### src/rtl/wb_pkg.sv
// Shared types and widths for the register-file write-port arbiter.
package wb_pkg;

    localparam int REG_W  = 5;
    localparam int DATA_W = 64;
    localparam int WAIT_W = 4;

    localparam logic [REG_W-1:0] ZERO_REG_DEFAULT = 5'd31;

    typedef enum logic [1:0] {
        ST_IDLE  = 2'd0,
        ST_PEND  = 2'd1,
        ST_FORCE = 2'd2
    } wb_state_t;

    typedef struct packed {
        logic [REG_W-1:0]  rd;
        logic [DATA_W-1:0] data;
    } wb_entry_t;

endpackage

### src/rtl/wb_fifo2.sv
// Two-entry FIFO holding MDU results waiting for the register-file write port.
module wb_fifo2
    import wb_pkg::*;
(
    input  logic      clk,
    input  logic      rst_n,
    input  logic      push,
    input  wb_entry_t push_entry,
    input  logic      pop,
    output logic [1:0] count,
    output wb_entry_t head
);

    logic [1:0] count_reg, count_next;
    logic       wr_ptr_reg, rd_ptr_reg;
    logic       do_push, do_pop;
    wb_entry_t  slot [2];

    assign do_push = push && (count_reg != 2'd2);
    assign do_pop  = pop  && (count_reg != 2'd0);

    always_comb begin
        count_next = count_reg;
        case ({do_push, do_pop})
            2'b10:   count_next = count_reg + 2'd1;
            2'b01:   count_next = count_reg - 2'd1;
            default: count_next = count_reg;
        endcase
    end

    always_ff @(posedge clk or negedge rst_n) begin
        if (!rst_n) begin
            count_reg  <= 2'd0;
            wr_ptr_reg <= 1'b0;
            rd_ptr_reg <= 1'b0;
        end else begin
            count_reg <= count_next;
            if (do_push) wr_ptr_reg <= ~wr_ptr_reg;
            if (do_pop)  rd_ptr_reg <= ~rd_ptr_reg;
        end
    end

    // Payload slots carry no reset; validity is tracked by count_reg alone.
    generate
        for (genvar gi = 0; gi < 2; gi++) begin : g_slot
            wb_entry_t entry_reg;
            always_ff @(posedge clk) begin
                if (do_push && (wr_ptr_reg == 1'(gi))) entry_reg <= push_entry;
            end
            assign slot[gi] = entry_reg;
        end
    endgenerate

    assign count = count_reg;
    assign head  = slot[rd_ptr_reg];

endmodule

### src/rtl/wb_arbiter.sv
// Shares the register-file write port between writeback and the MDU with starvation forcing.
// Optional WB_ARB_PERF_EN adds StallCount / MduWrites performance counters.
module wb_arbiter
    import wb_pkg::*;
#(
    parameter int unsigned      STARVE_LIMIT = 4,
    parameter logic [REG_W-1:0] ZERO_REG     = ZERO_REG_DEFAULT
)(
    input  logic              clk,
    input  logic              rst_n,
    input  logic              PipeRegWrite,
    input  logic [REG_W-1:0]  PipeReg,
    input  logic [DATA_W-1:0] PipeData,
    input  logic              MduValid,
    input  logic [REG_W-1:0]  MduReg,
    input  logic [DATA_W-1:0] MduData,
    output logic              MduReady,
    output logic              PipeStall,
    output logic              RFWrite,
    output logic [REG_W-1:0]  RFReg,
    output logic [DATA_W-1:0] RFData
`ifdef WB_ARB_PERF_EN
   ,output logic [31:0]       StallCount,
    output logic [31:0]       MduWrites
`endif
);

    wb_state_t         state_reg, state_next;
    logic [WAIT_W-1:0] wait_reg, wait_next, wait_inc;
    logic [1:0]        fifo_count;
    wb_entry_t         fifo_head, mdu_entry;
    logic              push, pop;
    logic              grant_valid;
    logic [REG_W-1:0]  grant_reg;
    logic [DATA_W-1:0] grant_data;
    logic              rf_write_reg;
    logic [REG_W-1:0]  rf_reg_reg;
    logic [DATA_W-1:0] rf_data_reg;

    assign MduReady  = (fifo_count < 2'd2);
    assign push      = MduValid && MduReady;
    assign mdu_entry = '{rd: MduReg, data: MduData};
    assign PipeStall = (state_reg == ST_FORCE);
    assign wait_inc  = wait_reg + 1'b1;

    wb_fifo2 u_fifo (
        .clk        (clk),
        .rst_n      (rst_n),
        .push       (push),
        .push_entry (mdu_entry),
        .pop        (pop),
        .count      (fifo_count),
        .head       (fifo_head)
    );

    always_comb begin
        state_next  = state_reg;
        wait_next   = wait_reg;
        pop         = 1'b0;
        grant_valid = 1'b0;
        grant_reg   = PipeReg;
        grant_data  = PipeData;
        case (state_reg)
            ST_IDLE: begin
                grant_valid = PipeRegWrite;
                wait_next   = '0;
                if (push) state_next = ST_PEND;
            end
            ST_PEND: begin
                if (PipeRegWrite) begin
                    grant_valid = 1'b1;
                    wait_next   = wait_inc;
                    if (wait_inc >= WAIT_W'(STARVE_LIMIT)) state_next = ST_FORCE;
                end else begin
                    pop         = 1'b1;
                    grant_valid = 1'b1;
                    grant_reg   = fifo_head.rd;
                    grant_data  = fifo_head.data;
                    wait_next   = '0;
                    if ((fifo_count == 2'd1) && !push) state_next = ST_IDLE;
                end
            end
            ST_FORCE: begin
                // Pipeline request is ignored here; the stalled stage re-presents it.
                pop         = 1'b1;
                grant_valid = 1'b1;
                grant_reg   = fifo_head.rd;
                grant_data  = fifo_head.data;
                wait_next   = '0;
                state_next  = ((fifo_count == 2'd1) && !push) ? ST_IDLE : ST_PEND;
            end
            default: begin
                state_next = ST_IDLE;
                wait_next  = '0;
            end
        endcase
    end

    always_ff @(posedge clk or negedge rst_n) begin
        if (!rst_n) begin
            state_reg <= ST_IDLE;
            wait_reg  <= '0;
        end else begin
            state_reg <= state_next;
            wait_reg  <= wait_next;
        end
    end

    // Writes to the zero register still consume the grant but never assert the enable.
    always_ff @(posedge clk or negedge rst_n) begin
        if (!rst_n) begin
            rf_write_reg <= 1'b0;
            rf_reg_reg   <= '0;
            rf_data_reg  <= '0;
        end else begin
            rf_write_reg <= grant_valid && (grant_reg != ZERO_REG);
            if (grant_valid) begin
                rf_reg_reg  <= grant_reg;
                rf_data_reg <= grant_data;
            end
        end
    end

    assign RFWrite = rf_write_reg;
    assign RFReg   = rf_reg_reg;
    assign RFData  = rf_data_reg;

`ifdef WB_ARB_PERF_EN
    logic [31:0] stall_count_reg, mdu_writes_reg;

    always_ff @(posedge clk or negedge rst_n) begin
        if (!rst_n) begin
            stall_count_reg <= '0;
            mdu_writes_reg  <= '0;
        end else begin
            if (PipeStall) stall_count_reg <= stall_count_reg + 32'd1;
            if (pop)       mdu_writes_reg  <= mdu_writes_reg + 32'd1;
        end
    end

    assign StallCount = stall_count_reg;
    assign MduWrites  = mdu_writes_reg;
`endif

endmodule

### config.mk
export PLATFORM = asap7
export DESIGN_NAME = wb_arbiter
export DESIGN_NICKNAME = d
export VERILOG_FILES = /design/src/rtl/wb_pkg.sv /design/src/rtl/wb_fifo2.sv /design/src/rtl/wb_arbiter.sv
export SDC_FILE = /design/constraint.sdc
export NUM_CORES = 1
export LEC_CHECK = 0
export ABC_CLOCK_PERIOD_IN_PS = 630
export BUFFER_PORTS_ARGS = -buffer_cell BUFx2_ASAP7_75t_R
export CAP_MARGIN = 20
export CORE_AREA = 1 1 19.7 15.3
export CORNER = WC
export DETAILED_ROUTE_END_ITERATION = 8
export DIE_AREA = 0 0 20.7 16.3
export GPL_TIMING_DRIVEN = 0
export PLACE_DENSITY = 0.92
export SETUP_SLACK_MARGIN = 2.0
export SYNTH_ARGS = -nofsm -noshare
export SYNTH_HDL_FRONTEND = slang
export SYNTH_SLANG_ARGS = --single-unit
### constraint.sdc
# times in ps, capacitances in fF
create_clock -name clk -period 630 [get_ports clk]
set_clock_uncertainty 20 [all_clocks]
set_input_delay 126 -clock clk [delete_from_list [all_inputs] [get_ports clk]]
set_output_delay 126 -clock clk [all_outputs]
set_load 2 [all_outputs]
==> results of run 1 <==
==> kinds of logic after synthesis <==
group	share of synthesized area (%)
and+or+nand+nor	14.7
other	0.0297
AOI/OAI and AO/OA	27.0
buffers and inverters	9.85
DFF	47.9
xor gates and xnor gates	0.436
==> final cells by class <==
class                   count  area, um^2  area share (%)
clock inverters             2       0.117          0.0641
inverters                 149        6.55            3.60
well taps                 104        3.03            1.67
tie cells                  80        3.50            1.92
repair buffers            286        21.4            11.7
flip-flops and latches    218        70.6            38.8
plain buffers              83        7.96            4.37
multi-input cells         608        62.1            34.1
clock buffers              45        6.77            3.72
==> repair_timing <==
action	CTS	global route
hold buffers	64	7
hold endpoints to repair	126	13
endpoints found under the setup margin	0	0
==> metal layers <==
layer	global-route usage, %	vias to the layer above
M3	24.3	911
M2	28.0	5915
M5	3.31	0
M1	-	4248
M7	0	-
M4	3.04	184
M6	0	0
==> placed cells by master (no fill, tap or decap), drive strengths merged <==
cell type	count
AND2	78
AND3	8
AND4	2
AO21	142
AO22	1
AO221	66
AOI21	72
AOI211	1
AOI22	3
BUF	414
DFFASRHQN	80
DFFHQN	138
INV	151
NAND2	10
NOR2	139
OA21	4
OA211	64
OA31	1
OAI21	4
OR2	3
OR3	3
OR4	3
TIEHI	80
XNOR2	3
XOR2	1
==> tightest hold or removal path, stage by stage <==
cell and delay [ps]:
BUFx2 32, INVx1 20, OAI21x1 14
==> where the power goes <==
part           internal [W]  switching [W]
Sequential         0.000311     0.00000729
Clock              0.000156       0.000110
Combinational     0.0000349      0.0000345
==> final timing paths <==
| check | to | cells after the start | startpoint | slack, ps |
|---|---|---|---|---|
| max in group asynchronous | RFData[37] | 3 | rst_n | 521 |
| min in group asynchronous | RFData[0] | 3 | rst_n | 21 |
| hold / removal | u_fifo.count[1] | 3 | MduValid | 10 |
| hold reg to reg | RFData[29] | 1 | RFData[29] | 63 |
| setup reg to reg | RFData[12] | 6 | u_fifo.rd_ptr_reg | 108 |
| setup / recovery | PipeStall | 5 | state_reg[1] | 72 |
==> through the flow <==
stage,setup WS [ps],util [%],hold slack (ps)
CTS,72.8,69.4,0.193
global route,54.4,69.6,2.82
global placement,117,64.7,63.2
finish,71.8,69.6,10.3
floorplan,192,-,60.7
detailed placement,115,65.0,64.1
==> results.tsv, run 1 <==
metric	value	unit
yosysSeqAreaShare	47.9	%
critPathKind	reg -> out	
grt_pass1_wl	5260	um
slowest_delay	125	ps
cts.path.max_buffers	3	
yosysTopAreaCellShare	27.3	%
drt_iter0_drc	328	
path_delay_family	flip-flops	
fin_setup_tns	0	ps
cts_buffers	26	
clk_latency	141	ps
cts_max_level	1	
end_kind	output port	
cp.required	484	ps
crit_fanout	10	
n_antenna_cell	0	
drv_slew	0	
power.density	3610	nW/um^2
io_buffers	213	
crit_chain	INVx3 -> NAND2x2 -> BUFx6f -> INVx1 -> BUFx2	
rows	52	
largest_reg_flops	138	
num_vias	11300	
wl_m2	1180	um
cts_tree	done	
drt_wl_total	3430	um
top_layer_used	M5	
syn-instance-count	1059	
yosysMostFrequentCell	INVx1	
rsz0062_at_grt	no	
place_area	170	um^2
p_leak	2250	nW
nNetsFinal	1594	
design.core.area	262	um^2
finalInstanceArea	182	um^2
cp_num_buf_inv	4	
fp.dieH	16.3	um
synthTopCellsByArea	DFFHQNx1, DFFASRHQNx1, AO21x1	
ys_types	36	
outcome	finished, final reports clean	
synth_top_cell_by_area	DFFHQNx1	
relSlewSlack	51.6	%
viasPerCell	7.15	
die_w	20.7	um
fillers	1178	
fmax	1790	MHz
post_cts_resized	0	
start_kind	register	
yosys_register_bits	218	
maxCapViolations	0	
globalRouteOverflowTotal	0	
routabilityCongestion	0.574	
dpl.cell_count	1457	
fin_crit	558	ps
final-setup-viol-count	0	
worstMarginPinSlew	155	ps
arrival	412	ps
grt.total_usage	12.0	%
initial_core_util	56.3	%
drc	0	
hold_viol_final	0	
fin_cells	1575	
synth_area	147	um^2
cts_root_buf	BUFx4	
ys_top_cells_by_count	INVx1, AO21x1, NOR2x1, DFFHQNx1, DFFASRHQNx1	
post-cts-setup-buffers	0	
synthArstFlopShare	36.7	%
wl_per_cell	2.18	um
wl_m4	452	um
hpwl	2480	um
avgSynthCellArea	0.139	um^2
dieArea	337	um^2
grt_pass1_vias	10500	
dr.pass1.iters	4	
cts_num_sinks	218	
ant_nets	0	
syn_to_final_growth	23.6	%
power	0.000656	W
period_share	88.6	%
m3_length	1630	um
clkTransAtPathRegs	23	ps
crit_path_top_delay_cell	DFFASRHQNx1	
peakVddDrop	1310	uV
drive_gt1_share	39.3	%
yosys_warnings	1	
synth_flop_cell	DFFHQNx1	
min_path_type	in -> reg	
grt_max_degree	38	
ios	214	
Note: power is estimated with default switching activity, not from simulation.
==> run 2, diff against run 1 <==
Settings changed: PLACE_DENSITY 0.92 to 0.93.
==> results.tsv, run 2 (synthesis gave the netlist of run 1 again) <==
metric	value	unit	change
outcome	finished, final reports clean		unchanged
syn_to_final_growth	23.0	%	was 23.6%
regArea	70.6	um^2	unchanged
wl_per_cell	2.20	um	was 2.18 um
multi_input_area	62.1	um^2	unchanged
post-cts-setup-buffers	0		unchanged
arrival	410	ps	was 412 ps
grt_max_degree	36		was 38
cts_root_buf	BUFx4		unchanged
min_path_type	in -> reg		unchanged
period_share	88.2	%	was 88.6%
dieArea	337	um^2	unchanged
cts_buffers	25		was 26
worstMarginPinSlew	165	ps	was 155 ps
ant_nets	0		unchanged
grt.total_usage	12.1	%	was 12.0%
cts_num_sinks	218		unchanged
pre_cts_slack	108	ps	was 115 ps
rsz0062_at_grt	no		unchanged
drv_slew	0		unchanged
post_cts_resized	0		unchanged
cts_max_level	1		unchanged
ios	214		unchanged
peakVddDrop	1320	uV	was 1310 uV
cts.path.max_buffers	3		unchanged
num_vias	11300		about the same
crit_path_top_delay_cell	DFFASRHQNx1		unchanged
final_cell_mix	BUFx2, INVx1, AO21x1		unchanged
p_leak	2230	nW	was 2250 nW
nNetsFinal	1593		was 1594
grt_pass1_vias	10500		about the same
routabilityCongestion	0.569		was 0.574
slowest_delay	95	ps	was 125 ps
hold_viol_final	0		unchanged
relSlewSlack	48.5	%	was 51.6%
start_kind	register		unchanged
drt_wl_total	3450	um	was 3430 um
fin_setup_tns	0	ps	unchanged
rows	52		unchanged
design.core.area	262	um^2	unchanged
grt_pass1_wl	5300	um	was 5260 um
fp.dieH	16.3	um	unchanged
n_antenna_cell	0		unchanged
crit_fanout	10		unchanged
final_common_cell	BUFx2		unchanged
clk_latency	140	ps	was 141 ps
final_core_util	69.2	%	was 69.6%
critPathKind	reg -> out		unchanged
cts_tree	done		unchanged
crit_chain	BUFx3 -> NAND2x2 -> BUFx6f -> INVx1 -> BUFx2		was INVx3 -> NAND2x2 -> BUFx6f -> INVx1 -> BUFx2
final-setup-viol-count	0		unchanged
hpwl	2500	um	was 2480 um
drc	0		unchanged
fillers	1183		was 1178
end_kind	output port		unchanged
worst_slack	74.1	ps	was 71.8 ps
die_w	20.7	um	unchanged
drt_iter0_drc	327		was 328
viasPerCell	7.17		was 7.15
io_buffers	213		unchanged
fmax	1800	MHz	was 1790 MHz
globalRouteOverflowTotal	0		unchanged
power.density	3490	nW/um^2	was 3610 nW/um^2
power	0.000631	W	was 0.000656 W
ff2ff_path_depth	6		unchanged
dr.pass1.iters	4		unchanged
fin_crit	556	ps	was 558 ps
largest_reg_flops	138		unchanged
drive_gt1_share	39.3	%	about the same
maxCapViolations	0		unchanged
cp.required	484	ps	about the same
initial_core_util	56.3	%	unchanged
hold_depth	3		unchanged
clkTransAtPathRegs	23	ps	about the same
## run 2: timing repair
item,CTS,global route
setup endpoints to repair,0,0
hold endpoints to repair,107,29
hold buffers,56,15
## run 2: area by class of cell
type / instances / share of cell area (%)
Sequential cell: 218 / 39.0
Clock buffer: 44 / 3.25
Tap cell: 104 / 1.67
Inverter: 149 / 3.62
Clock inverter: 1 / 0.0403
Tie cell: 80 / 1.93
Buffer: 83 / 4.40
Timing Repair Buffer: 286 / 11.8
Multi-Input combinational cell: 608 / 34.3
## run 2: critical path, delay by kind of cell (launching register included)
kind | cells | cell delay (ps)
DFF | 1 | 95
and+or+nand+nor | 1 | 33
buffers and inverters | 4 | 141
## run 2: per-stage QoR
stage	cell area, um^2	std cells	hold slack (ps)
floorplan	151	1138	60.7
global placement	169	1455	62.8
detailed placement	170	1457	63.5
CTS	180	1558	0.0495
global route	181	1573	8.13
finish	181	1573	12.9
## run 2: path summary, 6_finish.rpt
path                       slack, ps               to               from
max                               74        PipeStall       state_reg[0]
min                               13  u_fifo.count[1]           MduValid
max reg2reg                      109       RFData[38]  u_fifo.rd_ptr_reg
min reg2reg                       63       RFData[50]         RFData[50]
max in group asynchronous        480       RFData[28]              rst_n
min in group asynchronous         18         RFReg[4]              rst_n
## run 2: report_power, final
part | leakage, nW | total (W) | switching [W] | internal (W)
clock | 104 | 0.000241 | 0.000110 | 0.000131
combinational | 1460 | 0.0000713 | 0.0000349 | 0.0000349
sequential | 667 | 0.000319 | 0.00000747 | 0.000311
total | 2230 | 0.000631 | 0.000152 | 0.000477
## run 2: per-layer routing
| layer | vias up | wire length [um] | track usage [%] |
|---|---|---|---|
| M1 | 4245 | - | - |
| M2 | 5870 | 1150 | 27.3 |
| M3 | 979 | 1660 | 24.8 |
| M4 | 185 | 469 | 3.68 |
| M5 | 0 | 171 | 3.51 |
| M6 | 0 | 0 | 0 |
| M7 | - | 0 | 0 |
==> run 3, diff against run 2 <==
Settings changed: REMOVE_ABC_BUFFERS from default to 1.
==> results.tsv, run 3 (synthesis gave the netlist of run 1 again) <==
metric	value	unit	change
fin_setup_tns	0	ps	unchanged
final_cell_mix	BUFx2, INVx1, AO21x1		unchanged
final-setup-viol-count	0		unchanged
post_cts_resized	0		unchanged
cts_num_sinks	218		unchanged
wl_per_cell	2.18	um	was 2.20 um
cts_tree	done		unchanged
fp.dieH	16.3	um	unchanged
grt.total_usage	11.9	%	was 12.1%
initial_core_util	56.3	%	unchanged
pre_cts_slack	-5.99	ps	was 108 ps
clk_latency	139	ps	was 140 ps
wl_m4	498	um	was 469 um
worst_slack	17.3	ps	was 74.1 ps
drive_gt1_share	38.4	%	was 39.3%
num_vias	11200		was 11300
dpl.cell_count	1428		was 1457
fin_cells	1548		was 1573
min_path_type	in -> reg		unchanged
cts_max_level	1		unchanged
dr.pass1.iters	4		unchanged
power.density	3500	nW/um^2	was 3490 nW/um^2
n_antenna_cell	0		unchanged
outcome	finished, final reports clean		unchanged
routabilityCongestion	0.543		was 0.569
drv_slew	0		unchanged
final_common_cell	BUFx2		unchanged
io_buffers	213		unchanged
hpwl	2390	um	was 2500 um
rsz0062_at_grt	no		unchanged
rows	52		unchanged
nNetsFinal	1568		was 1593
drc	0		unchanged
period_share	97.3	%	was 88.2%
hold_viol_final	0		unchanged
dieArea	337	um^2	unchanged
clkTransAtPathRegs	25	ps	was 23 ps
maxCapViolations	0		unchanged
fmax	1630	MHz	was 1800 MHz
largest_reg_flops	138		unchanged
arrival	717	ps	was 410 ps
m3_length	1580	um	was 1660 um
ios	214		unchanged
peakVddDrop	1230	uV	was 1320 uV
fin_crit	613	ps	was 556 ps
design.core.area	262	um^2	unchanged
drt_iter0_drc	401		was 327
cts.path.max_buffers	3		unchanged
grt_pass1_wl	5310	um	was 5300 um
critPathKind	reg -> reg		was reg -> out
viasPerCell	7.22		was 7.17
p_leak	2410	nW	was 2230 nW
globalRouteOverflowTotal	0		unchanged
die_w	20.7	um	unchanged
grt_pass1_vias	10400		was 10500
start_kind	register		unchanged
wl_m2	1160	um	was 1150 um
syn_to_final_growth	24.7	%	was 23.0%
grt_max_degree	36		unchanged
crit_fanout	25		was 10
fillers	1091		was 1183
power	0.000642	W	was 0.000631 W
ant_nets	0		unchanged
relSlewSlack	49.8	%	was 48.5%
drt_wl_total	3370	um	was 3450 um
end_kind	register		was output port
cp.required	734	ps	was 484 ps
cts_buffers	25		unchanged
worstMarginPinSlew	161	ps	was 165 ps
cts_root_buf	BUFx4		unchanged
[run 3: cell count changes in the layout (fill, tap and decap cells not counted), moves of 2 or more]
cell and change:
BUFx10 +5, BUFx12 +8, BUFx16f +2, BUFx2 -61, BUFx4 -3, BUFx4f -3, BUFx6f +30
[run 3: worst max-delay path, stage by stage (launching register included)]
cell         delay (ps)
DFFASRHQNx1         107
INVx3                23
OR3x2                86
BUFx12f              49
NAND2x1              59
BUFx6f               53
BUFx6f               37
BUFx6f               36
XNOR2x2              56
AO221x2              51
[run 3: final timing paths]
| kind | from | end | slack (ps) | cells past startpoint |
|---|---|---|---|---|
| worst max register to register | state_reg[1] | u_fifo.count[0] | 17 | 9 |
| worst max-delay path | state_reg[1] | u_fifo.count[0] | 17 | 9 |
| worst min register to register | RFData[44] | RFData[44] | 63 | 1 |
| min in group asynchronous | rst_n | RFReg[2] | 25 | 3 |
| worst min-delay path | MduValid | u_fifo.count[1] | 14 | 3 |
| max in group asynchronous | rst_n | RFData[16] | 508 | 3 |
[run 3: area by class of cell]
type,count,area [um^2],share of cell area (%)
Timing Repair Buffer,344,31.5,17.1
Sequential cell,218,70.6,38.4
Inverter,149,6.58,3.58
Multi-Input combinational cell,608,62.2,33.9
Clock buffer,45,6.25,3.41
Tap cell,104,3.03,1.65
Tie cell,80,3.50,1.91
[run 3: timing repair]
item                                    4_1_cts  5_1_grt
hold buffers                                 52       19
endpoints found under the setup margin        1        1
hold endpoints to repair                    101       38
setup buffers                                 3        1
cloned                                        0        0
[run 3: power by group]
group | internal (W) | switching [W]
combinational | 0.0000358 | 0.0000345
sequential | 0.000311 | 0.00000738
clock | 0.000141 | 0.000110
[run 3: metal layers]
metal	global-route usage (%)	part of all wire, %	vias up
M1	-	-	4195
M2	27.8	34	5887
M6	0	0	2
M5	2.71	3.9	2
M7	0	0.030	-
M4	3.86	15	133
M3	23.7	47	951
[run 3: stage by stage]
| step | utilization (%) | hold slack (ps) | cell area [um^2] |
|---|---|---|---|
| 5_1_grt | 70.2 | 5.13 | 184 |
| 3_5_place_dp | 65.7 | 63.8 | 172 |
| 4_1_cts | 69.6 | 0.0622 | 182 |
| 3_3_place_gp | 61.7 | 63.1 | 161 |
| 6_report | 70.2 | 13.8 | 184 |
| 2_1_floorplan | - | 60.7 | 143 |
